`src/rtl/audio_out_buffer_if.sv`:
```
// Stream interface of the audio output buffer: filter-stage input and codec-side output.
//
// Handshake: the input side is a one-cycle strobe with no back-pressure. A pair on
// left_in/right_in is offered whenever in_valid is high, and the buffer either stores
// it or drops it in that same cycle. On the output side, write_ready means the codec
// can take a pair this cycle. write high means writedata_* is consumed at the next
// rising clock edge. write never rises unless write_ready is high.
interface audio_out_buffer_if #(
    parameter int DATA_WIDTH = 24
);
    logic                  in_valid;
    logic [DATA_WIDTH-1:0] left_in;
    logic [DATA_WIDTH-1:0] right_in;
    logic                  write_ready;
    logic                  write;
    logic [DATA_WIDTH-1:0] writedata_left;
    logic [DATA_WIDTH-1:0] writedata_right;

    // Producer of samples and owner of the codec ready line.
    modport master (
        output in_valid, left_in, right_in, write_ready,
        input  write, writedata_left, writedata_right
    );

    // The buffer itself.
    modport slave (
        input  in_valid, left_in, right_in, write_ready,
        output write, writedata_left, writedata_right
    );
endinterface

```
`src/rtl/audio_out_buffer.sv`:
```
// Audio output buffer: a circular stereo-pair FIFO between the filter and the codec.
// It primes to half full before streaming. It drops pairs on overflow and returns
// to priming on underrun, with a sticky flag for each event.
module audio_out_buffer #(
    parameter int DATA_WIDTH = 24,
    parameter int ADDR_WIDTH = 4
) (
    input  logic                  clock,
    input  logic                  reset,
    audio_out_buffer_if.slave     bus,
    input  logic                  clear_err,
    output logic [ADDR_WIDTH:0]   count,
    output logic                  full,
    output logic                  empty,
    output logic                  overflow,
    output logic                  underrun,
    output logic                  state_dbg
);
    localparam int DEPTH = 1 << ADDR_WIDTH;
    localparam logic [ADDR_WIDTH:0] DEPTH_C  = {1'b1, {ADDR_WIDTH{1'b0}}};
    localparam logic [ADDR_WIDTH:0] THRESH_C = {2'b01, {(ADDR_WIDTH-1){1'b0}}};

    typedef enum logic {
        PRIME  = 1'b0,
        STREAM = 1'b1
    } state_t;

    state_t                    state;
    logic [2*DATA_WIDTH-1:0]   mem [DEPTH];
    logic [ADDR_WIDTH-1:0]     wr_ptr;
    logic [ADDR_WIDTH-1:0]     rd_ptr;
    logic [2*DATA_WIDTH-1:0]   head;
    logic                      pop;
    logic                      push;
    logic                      drop;
    logic                      starve;

    assign empty = (count == '0);
    assign full  = (count == DEPTH_C);

    // The codec consumes only while streaming and only when there is data to give.
    assign pop    = (state == STREAM) & bus.write_ready & ~empty;
    // A full buffer still accepts a pair when the head leaves in the same cycle.
    assign push   = bus.in_valid & (~full | pop);
    assign drop   = bus.in_valid & full & ~pop;
    assign starve = (state == STREAM) & bus.write_ready & empty;

    assign bus.write = pop;
    assign state_dbg = (state == STREAM);

    // Gating on empty keeps stale storage hidden after reset and after a drain.
    assign head = empty ? '0 : mem[rd_ptr];
    assign bus.writedata_left  = head[2*DATA_WIDTH-1:DATA_WIDTH];
    assign bus.writedata_right = head[DATA_WIDTH-1:0];

    // Sample storage. It is not reset, because nothing reads it while count is zero.
    always_ff @(posedge clock) begin
        if (push) begin
            mem[wr_ptr] <= {bus.left_in, bus.right_in};
        end
    end

    // Pointers and occupancy. The pointers wrap naturally at DEPTH-1.
    always_ff @(posedge clock or posedge reset) begin
        if (reset) begin
            wr_ptr <= '0;
            rd_ptr <= '0;
            count  <= '0;
        end else begin
            if (push) begin
                wr_ptr <= wr_ptr + 1'b1;
            end
            if (pop) begin
                rd_ptr <= rd_ptr + 1'b1;
            end
            if (push & ~pop) begin
                count <= count + 1'b1;
            end else if (pop & ~push) begin
                count <= count - 1'b1;
            end
        end
    end

    // Prime/stream control plus the sticky flags. A new event wins over clear_err.
    always_ff @(posedge clock or posedge reset) begin
        if (reset) begin
            state    <= PRIME;
            overflow <= 1'b0;
            underrun <= 1'b0;
        end else begin
            case (state)
                PRIME: begin
                    if (count >= THRESH_C) begin
                        state <= STREAM;
                    end
                end
                STREAM: begin
                    if (starve) begin
                        state <= PRIME;
                    end
                end
                default: state <= PRIME;
            endcase

            if (drop) begin
                overflow <= 1'b1;
            end else if (clear_err) begin
                overflow <= 1'b0;
            end

            if (starve) begin
                underrun <= 1'b1;
            end else if (clear_err) begin
                underrun <= 1'b0;
            end
        end
    end
endmodule

```
`src/flat_wrapper.sv`:
```
// flat-port wrapper written by rule: the top's interface ports become plain ports
module audio_out_buffer_flat 
#(
    parameter int DATA_WIDTH = 24,
    parameter int ADDR_WIDTH = 4
)
  (clock, reset, clear_err, count, full, empty, overflow, underrun, state_dbg, bus_in_valid, bus_left_in, bus_right_in, bus_write_ready, bus_write, bus_writedata_left, bus_writedata_right);
  audio_out_buffer_if #(.DATA_WIDTH(DATA_WIDTH)) bus_i ();
  input  logic clock;
  input  logic reset;
  input  logic clear_err;
  output logic [ADDR_WIDTH:0] count;
  output logic full;
  output logic empty;
  output logic overflow;
  output logic underrun;
  output logic state_dbg;
  input wire logic [$bits(bus_i.in_valid)-1:0] bus_in_valid;
  input wire logic [$bits(bus_i.left_in)-1:0] bus_left_in;
  input wire logic [$bits(bus_i.right_in)-1:0] bus_right_in;
  input wire logic [$bits(bus_i.write_ready)-1:0] bus_write_ready;
  output wire logic [$bits(bus_i.write)-1:0] bus_write;
  output wire logic [$bits(bus_i.writedata_left)-1:0] bus_writedata_left;
  output wire logic [$bits(bus_i.writedata_right)-1:0] bus_writedata_right;
  assign bus_i.in_valid = bus_in_valid;
  assign bus_i.left_in = bus_left_in;
  assign bus_i.right_in = bus_right_in;
  assign bus_i.write_ready = bus_write_ready;
  assign bus_write = bus_i.write;
  assign bus_writedata_left = bus_i.writedata_left;
  assign bus_writedata_right = bus_i.writedata_right;
  audio_out_buffer #(.DATA_WIDTH(DATA_WIDTH), .ADDR_WIDTH(ADDR_WIDTH)) u_core (.clock(clock), .reset(reset), .bus(bus_i), .clear_err(clear_err), .count(count), .full(full), .empty(empty), .overflow(overflow), .underrun(underrun), .state_dbg(state_dbg));
endmodule
```
`config.mk`:
```
export PLATFORM = asap7
export DESIGN_NAME = audio_out_buffer_flat
export DESIGN_NICKNAME = d
export VERILOG_FILES = /design/src/rtl/audio_out_buffer_if.sv /design/src/rtl/audio_out_buffer.sv /design/src/flat_wrapper.sv
export SDC_FILE = /design/constraint.sdc
export NUM_CORES = 1
export LEC_CHECK = 0
export BUFFER_PORTS_ARGS = -buffer_cell BUFx3_ASAP7_75t_R
export CORE_ASPECT_RATIO = 1.5
export CORE_MARGIN = 1.5
export CORE_UTILIZATION = 54
export CORNER = TC
export DETAILED_ROUTE_END_ITERATION = 8
export PLACE_DENSITY = 0.73
export SYNTH_ARGS = -nofsm -noshare
export SYNTH_HDL_FRONTEND = slang
export SYNTH_SLANG_ARGS = --single-unit
```
`constraint.sdc`:
```
# times in ps, capacitances in fF
create_clock -name clock -period 494 [get_ports clock]
set_clock_uncertainty 5 [all_clocks]
set_input_delay 98.8 -clock clock [delete_from_list [all_inputs] [get_ports clock]]
set_output_delay 98.8 -clock clock [all_outputs]
set_load 5 [all_outputs]
```
==> results.md, run 1 <==
- The full die area is 1200 um^2.
- The max-slew violation count is 0.
- The checks that failed: negative setup slack.
- The placed wire-length estimate after detailed placement is 5.96 mm.
- Measured along the y axis, the die boundary spans 41.6 um.
- The slowest stage of the critical path is the DFFASRHQNx1 cell.
- The row count is 142.
- The data required time at the worst endpoint is 390 ps.
- After detailed routing, the average wire length per cell comes to 2.67 um.
- The number of violations of the max-capacitance limit is 0.
- The net switching fraction of the power is 33.9%.
- Sequential cells burn 37.8% of the power.
- The worst slew slack as a fraction of its limit is 30.4%.
- The number of global-route vias before repair is 31100.
- The gate count after technology mapping is 4098.
- After layout, the worst setup slack is -27.1 ps.
- Summed over all layers, the routed wires come to 11.8 mm.
- The multi-input logic area is 256 um^2.
- For this run, design rule violations remaining after detail routing come to 0.
- The average instance in the mapped netlist occupies 0.131 um^2.
- The clock root buffer is BUFx8.
- For flop-to-flop paths, the worst setup slack is 56 ps.
- The number of buffers inserted during clock tree synthesis is 40.
- The first detailed-routing pass ran for 4 iterations.
- The area added between synthesis and finish is 6.80%.
- The global routing usage on M2 is 27.2%.
- Setup repair after global routing could not meet its margin everywhere.
- For this block, the via count after detailed routing is 35600.
- The worst setup path is of the reg -> out kind.
- The data arrival time of the worst path is 417 ps.
- STA classifies the critical path endpoint as an output port.
- The number of sinks on the clock net is 784.
- For this run, the share of the core covered by cells in the final layout is 58.2%.
- After synthesis, the largest area contributor takes up 41.7% of total cell area.
- For this run the aggregate overflow at the end of global routing stands at 0.
- The length of routed wiring on M2 is 4.52 mm.
- The detail-routed via count per cell is 8.08.
- The detailed router's first-iteration violation count is 956.
- The switching power summed over all nets is 3.94 mW.
- The worst setup path is launched from a flip-flop.
- The M3 layer wire length in the routed design is 5.79 mm.
- The synthesized netlist contains 33 unique library cells.
- Of all cell types, the one taking the most synthesized area is DFFHQNx1.
- For the pin with the worst max-slew slack, the measured transition is 223 ps.
- For this design the static power due to leakage is 495 nW.
- Registers take 230 um^2.
- After synthesis the netlist holds a flip-flop and latch count of 784.
- The power per cell area is 20200 nW/um^2.
- After layout, the worst path uses 105% of the clock period.
- For this run, the slowest stage of the critical path takes 63 ps.
- The number of endpoints failing setup at the final stage is 47.
- The run finished, with violations left.
- After clock tree synthesis, the flow added hold-fix buffers numbering 0.
- The final-stage net count is 4081.
- The M4 routing resource usage after global routing is 2.00%.
- The path class of the tightest hold or removal check is in -> reg.
- The total internal power is 7.67 mW.
- In the post-synthesis netlist, the biggest area contributors are DFFHQNx1 42%, NAND2x1 19%, OA21x2 15%.
- After global routing, the most crowded layer is M2.
- The M3 demand-to-capacity share in global routing is 23.2%.
- The maximum number of pins on one net before global-route repair is 98.
- The total global-route track usage is 11.1%.
- Subtracting the final worst setup slack from the clock period gives 521 ps.
- The number of warning messages in the yosys log is 1.
- The clock reaches the later pin of the worst-skew pair after 98 ps.
- The post-route netlist has 42.0% of its cells at a drive strength greater than 1.
- The worst hold slack is 20.1 ps.
- The die is 28.8 um wide.
- 0 antenna diodes ended up in the layout.
- The count of pins on the block boundary is 112.
- In this run, the clock network consumes 12.0% of the power.
- The peak supply drop is 6950 uV.
- The count of fill cells added during filler insertion is 4931.
- The peak fanout along the critical path is 6.
- After clock tree synthesis, the clock-pin slew on the worst setup and hold paths is 17 ps.
- The netlist area before placement is 537 um^2.
- The routability congestion estimate from global placement is 0.547.
- No sink is reached through more buffers than the 3 on the longest clock path.
- Detailed routing placed a total of 1.22 mm of wire on M4.
- The first-pass GRT wire length is 17.3 mm.
- The count of buffers added on input and output ports is 111.
- For this configuration, the core starts out at a cell density of 54.5%.
- The depth of the CTS H-tree is 2.
- The signal on the critical path passes through BUFx6f -> BUFx12f -> BUFx16f -> BUFx16f -> NAND2x2 -> OA211x2 -> OA33x2 -> AND3x4 -> BUFx6f.
- The count of nets left with antenna violations once routing finished came out at 0.
- The portion of total power attributed to combinational logic is 50.2%.
- The count of final hold-check violations is 0.
- The sequential element share of the synthesized area is 42.8%.
- The maximum clock rate is 1920 MHz.
- The core region is 985 um^2.
- TritonCTS built the clock tree.
[what timing repair did]
item / in CTS / in global routing
setup endpoints to repair: 48 / 48
gates resized for setup: 138 / 109
pin swaps: 35 / 49
setup buffers: 11 / 7
gates cloned: 29 / 29
[final timing paths]
check,cells past startpoint,from,endpoint
max in group asynchronous,2,reset,u_core.wr_ptr[1]
max,9,u_core.rd_ptr[0],bus_writedata_left[6]
min in group asynchronous,2,reset,u_core.state_dbg
max reg2reg,6,u_core.count[2],u_core.mem[3][22]
min reg2reg,2,u_core.mem[15][31],u_core.mem[15][31]
min,3,clear_err,u_core.overflow
[cell type report]
cell class / instances / area share, %
multi-input cells: 2525 / 44.7
flip-flops and latches: 784 / 40.1
repair buffers: 255 / 7.11
inverters: 405 / 3.12
clock buffers: 65 / 2.95
well taps: 356 / 1.81
clock inverters: 6 / 0.163
tie cells: 16 / 0.122
[power groups by stage]
stage                     clock network, mW  logic, mW  registers [mW]
after floorplan                           0       4.54            4.35
after global placement                    0       5.08            4.42
after detailed placement                  0       5.11            4.42
after CTS                              1.39       5.53            4.38
after global routing                   1.44       6.06            4.44
final                                  1.39       5.83            4.39
[cells in the mapped netlist]
cell	number
NAND2x1	1160
OA21x2	770
DFFHQNx1	768
INVx1	402
OA211x2	386
BUFx2	228
OA33x2	96
BUFx3	68
AND3x1	48
BUFx12f	41
BUFx4f	32
OR3x1	20
DFFASRHQNx1	16
BUFx6f	14
XNOR2x2	9
OR4x1	7
AO21x1	5
AND2x2	4
OR2x2	4
AO32x1	3
NOR2x1	3
INVx4	2
OAI21x1	2
AND4x2	1
FAx1	1
INVx3	1
NAND2x2	1
NOR3x2	1
OA22x2	1
OR3x2	1
OR5x1	1
TIEHIx1	1
XOR2x2	1
[layer usage]
metal	part of all wire, %	vias up
M7	0	-
M6	0	0
M5	1.9	0
M4	10	149
M3	49	1993
M2	38	20100
M1	-	13400
[kinds of logic (layout without fill, tap and decap cells)]
group | after synthesis | count (layout) | synth area share (%)
buffers and inverters | 788 | 731 | 10.6
other | 1 | 16 | 0.00814
AOI/OAI and AO/OA | 1263 | 1263 | 25.8
DFF | 784 | 784 | 42.8
adders and majority gates | 1 | 1 | 0.0380
and+or+nand+nor | 1251 | 1251 | 20.4
xor gates and xnor gates | 10 | 10 | 0.298
[flip-flops by register name (all words and copies together) (netlist names)]
name	count
u_core.mem	768
u_core.rd_ptr	4
u_core.count	5
u_core.state_dbg	1
u_core.overflow	1
u_core.underrun	1
u_core.wr_ptr	4
[worst max-delay path: cells and delay by family, from the launching register on]
| family | cells | cell delay, ps |
|---|---|---|
| AOI/OAI and AO/OA | 2 | 75 |
| and+or+nand+nor | 2 | 41 |
| DFF | 1 | 63 |
| buffers and inverters | 5 | 120 |
[through the flow]
| stage | cells | cell area [um^2] | worst slack [ps] | total power, mW | setup TNS (ps) |
|---|---|---|---|---|---|
| 3_5_place_dp | 4269 | 530 | 45.0 | 9.53 | 0 |
| 6_report | 4412 | 574 | -27.1 | 11.6 | -821 |
| 5_1_grt | 4412 | 574 | -41.1 | 12.0 | -1469 |
| 2_1_floorplan | 4113 | 538 | 117 | 8.89 | 0 |
| 3_3_place_gp | 4269 | 530 | 46.7 | 9.51 | 0 |
| 4_1_cts | 4380 | 563 | -25.6 | 11.3 | -953 |
[layout by cell type, fill, tap and decap left out, types with 3 or more instances in the layout]
cell type | Yosys | layout
NAND2x1 | 1160 | 1075
OA21x2 | 770 | 770
DFFHQNx1 | 768 | 768
INVx1 | 402 | 401
OA211x2 | 386 | 386
BUFx3 | 68 | 129
OA33x2 | 96 | 96
NAND2x2 | 1 | 86
BUFx16f | 0 | 61
AND3x1 | 48 | 36
BUFx6f | 14 | 35
BUFx12f | 41 | 27
BUFx10 | 0 | 26
OR3x1 | 20 | 20
DFFASRHQNx1 | 16 | 16
TIEHIx1 | 1 | 16
BUFx24 | 0 | 13
BUFx8 | 0 | 12
XNOR2x2 | 9 | 9
BUFx2 | 228 | 9
BUFx4f | 32 | 8
OR4x1 | 7 | 7
AND3x4 | 0 | 7
AO21x1 | 5 | 5
AND3x2 | 0 | 5
AND2x2 | 4 | 4
INVx3 | 1 | 4
OR2x2 | 4 | 3
AO32x1 | 3 | 3
NOR2x1 | 3 | 3
Note: power is estimated with default switching activity, not from simulation.
==> inputs of run 2 (changes only) <==
==> constraint.sdc (replaced) <==
# times in ps, capacitances in fF
create_clock -name clock -period 494 [get_ports clock]
set_clock_uncertainty 5 [all_clocks]
set_input_delay 74.1 -clock clock [delete_from_list [all_inputs] [get_ports clock]]
set_output_delay 74.1 -clock clock [all_outputs]
set_load 5 [all_outputs]
==> results.md, run 2 (same netlist as run 1, synthesis figures left out) <==
- The length of routed wiring on M2 is 4.38 mm (-3.1%).
- The DRC violation count after routing was 0 (unchanged).
- The minimum period implied by the final worst setup slack was 494 ps (-27.3 ps).
- The total wirelength of the detailed-routed design came to 11.4 mm (-3.5%).
- For hold timing, the worst endpoint is u_core.mem[0][45].
- The number of cells traversed by the worst hold path came to 2 (-1).
- The post-detailed-route count of antenna-violating nets came to 0 (unchanged).
- The run finished with clean final reports.
- The clock latency at the later pin of the worst-skew pair is 99 ps (about the same).
- Traced cell by cell, the critical path runs through BUFx6f -> BUFx10 -> NAND2x1 -> OA211x2 -> OA33x2 -> AND3x1 -> BUFx3.
- The horizontal die dimension was 28.8 um (unchanged).
- The number of violations of the max-capacitance limit came to 0 (unchanged).
- The static leakage is 476 nW (-3.7%).
- The sum of M4 wire segment lengths after detailed routing came to 1.08 mm (-11%).
- On the critical path the largest part of the delay comes from buffers and inverters.
- The number of input and output port buffers inserted is 111 (unchanged).
- In the final layout, the registers with the most flip-flops are u_core.mem: 768 flops, u_core.count: 5 flops.
- The clock tree from TritonCTS is done.
- The full die area is 1200 um^2 (unchanged).
- Compared with the post-synthesis result, the final layout area differs by 5.07%.
- The maximum clock rate is 2020 MHz (+5.5%).
- The depth of the CTS H-tree came to 2 (unchanged).
- The start of the worst register-to-register path is u_core.count[4].
- STA classifies the critical path endpoint as an output port.
- The clock tree buffer depth is 3 (unchanged).
- Ranked by flip-flop count, first place goes to u_core.mem.
- The leading cell type in the layout, fill and taps excluded is NAND2x1.
- The worst hold slack is 7.31 ps (-12.8 ps).
- The slowest stage of the critical path belongs to the cell DFFASRHQNx1.
- The worst min-delay path category is in -> reg.
- The number of buffers inserted during clock tree synthesis is 40 (unchanged).
- The worst slew slack as a fraction of its limit is 32.1% (+1.7 points).
- The data required time at the worst endpoint was 415 ps (+25 ps).
- The setup slack of the most critical reg-to-reg path is 78 ps (+22 ps).
- The total negative setup slack is 0 ps (+821 ps).
- The placeable core region came to 985 um^2 (unchanged).
- The per-cell routed wire length was 2.55 um (-4.3%).
- The final worst-path cycle share is 100% (-5.5 points).
- The slew at the pin closest to its max-slew limit was 217 ps (-5.30 ps).
- In this run the critical register-to-register path is captured at u_core.mem[9][19].
- The CTS clock-pin slew for the worst setup and hold paths is 19 ps (+2 ps).
- The power per cell area is 19800 nW/um^2 (-1.9%).
- The share of cells above drive strength 1 is 41.1% (-0.90 points).
- The number of endpoints failing setup at the final stage came to 0 (-100%).
- The count of fill cells added during filler insertion is 5031 (+2.0%).
- Setup repair after global routing could not meet its margin everywhere.
- The worst setup path is launched from a flip-flop.
- The count of final hold-check violations was 0 (unchanged).
- The total power after layout is 11.2 mW (-3.5%).
- The M3 layer wire length in the routed design is 5.67 mm (-2.2%).
- The detail-routed via count per cell is 8.00 (-1.0%).
- The cell depth of the worst flop-to-flop path is 6 (unchanged).
- The placed wire-length estimate after detailed placement is 6.13 mm (+2.8%).
- The clock root buffer is BUFx8.
- The count of pins on the block boundary is 112 (unchanged).
- The final-stage net count came to 4114 (+0.81%).
- The total global-route track usage came to 10.6% (-0.53 points).
- The die height came to 41.6 um (unchanged).
- The length of the first detailed-routing pass in iterations is 4 (unchanged).
- The detailed router's first-iteration violation count is 717 (-25%).
- The number of sinks on the clock net was 784 (unchanged).
- The max-slew violation count is 0 (unchanged).
- The antenna diode count came to 0 (unchanged).
- The maximum single-stage delay on the critical path is 65 ps (+2 ps).
- The global-route congestion overflow total is 0 (unchanged).
- The peak supply drop is 7490 uV (+7.8%).
- The first-pass GRT wire length is 16.6 mm (-4.2%).
- The share of the core filled with cells was 57.3% (-0.94 points).
- The flip-flop count of the largest register, all copies and words added is 768 (unchanged).
- The total vias in the final route is 35600 (-0.22%).
- The number of global-route vias before repair came to 30400 (-2.3%).
- The critical path class is reg -> out.
- The routability congestion estimate from global placement is 0.546 (about the same).
- The maximum number of pins on one net before global-route repair is 98 (unchanged).
- The initial core utilization is 54.5% (unchanged).
- In this run the most critical hold path is launched from bus_left_in[21].
- The peak fanout along the critical path was 53 (+47).
- The row count was 142 (unchanged).
- In the layout the commonest cells are 1124 x NAND2x1, 770 x OA21x2, 768 x DFFHQNx1.
- The number of buffers and inverters on the critical path is 3 (-2).
- The data arrival time of the worst path is 415 ps (-3 ps).
==> run 2: cell types whose count changed in the layout (fill, tap and decap cells not counted), moves of 8 or more <==
cell | before | now
BUFx2 | 9 | 42
AND3x1 | 36 | 44
BUFx16f | 61 | 44
BUFx3 | 129 | 159
NAND2x1 | 1075 | 1124
NAND2x2 | 86 | 37
BUFx24 | 13 | 3
BUFx10 | 26 | 18
==> run 2: timing repair <==
item / CTS / global route
gates cloned: 5 / 26
pin swaps: 12 / 33
endpoints found under the setup margin: 47 / 46
setup buffers: 4 / 18
resized for setup: 50 / 115
endpoints found under the hold margin: 241 / 3
hold buffers: 32 / 3
==> run 2: worst reg2reg max path, stage delays in order (launching register included) <==
cell         delay [ps]
DFFASRHQNx1          94
INVx4                17
OA211x2              65
OR3x1                51
BUFx10               38
NAND2x1             102
OA21x2               27
==> run 2: worst max path at each step <==
stage / startpoint / end / slack, ps / depth (start not counted)
6_report: u_core.rd_ptr[0] / bus_writedata_right[19] / 0.2 / 7
3_5_place_dp: u_core.rd_ptr[2] / bus_writedata_left[5] / 78 / 5
3_3_place_gp: u_core.rd_ptr[2] / bus_writedata_left[7] / 81 / 5
5_1_grt: u_core.rd_ptr[2] / bus_writedata_left[20] / -9 / 7
4_1_cts: u_core.rd_ptr[0] / bus_writedata_left[5] / -6 / 7
2_1_floorplan: u_core.count[2] / u_core.count[2] / 126 / 9
==> run 2: power breakdown <==
part	switching [mW]	internal (mW)	leakage (nW)	total, mW
clock network	0.673	0.649	25.0	1.32
logic	2.42	3.09	275	5.51
registers	0.744	3.62	177	4.36
total	3.83	7.36	476	11.2
==> run 2: layout make-up <==
cell class,instances,area (um^2),area share (%)
Multi-Input combinational cell,2525,253,44.8
Sequential cell,784,230,40.7
Timing Repair Buffer,287,35.2,6.24
Inverter,405,17.9,3.17
Clock buffer,59,14.9,2.65
Tap cell,356,10.4,1.84
Clock inverter,14,2.60,0.460
Tie cell,16,0.700,0.124
Timing Repair inverter,1,0.0583,0.0103
==> run 2: metal layers <==
metal | vias up | track usage (%) | part of all wire (%)
M7 | - | 0 | 0
M3 | 1883 | 22.2 | 50
M6 | 0 | 0 | 0.0088
M5 | 2 | 1.65 | 1.9
M1 | 13500 | - | -
M2 | 20100 | 25.8 | 39
M4 | 164 | 1.79 | 9.5
==> run 2: stage by stage <==
| step | worst slack, ps | cells | cell area, um^2 |
|---|---|---|---|
| detailed placement | 78.1 | 4286 | 530 |
| CTS | -6.04 | 4400 | 554 |
| floorplan | 126 | 4113 | 538 |
| finish | 0.156 | 4447 | 565 |
| global placement | 80.7 | 4286 | 530 |
| global route | -8.96 | 4447 | 565 |
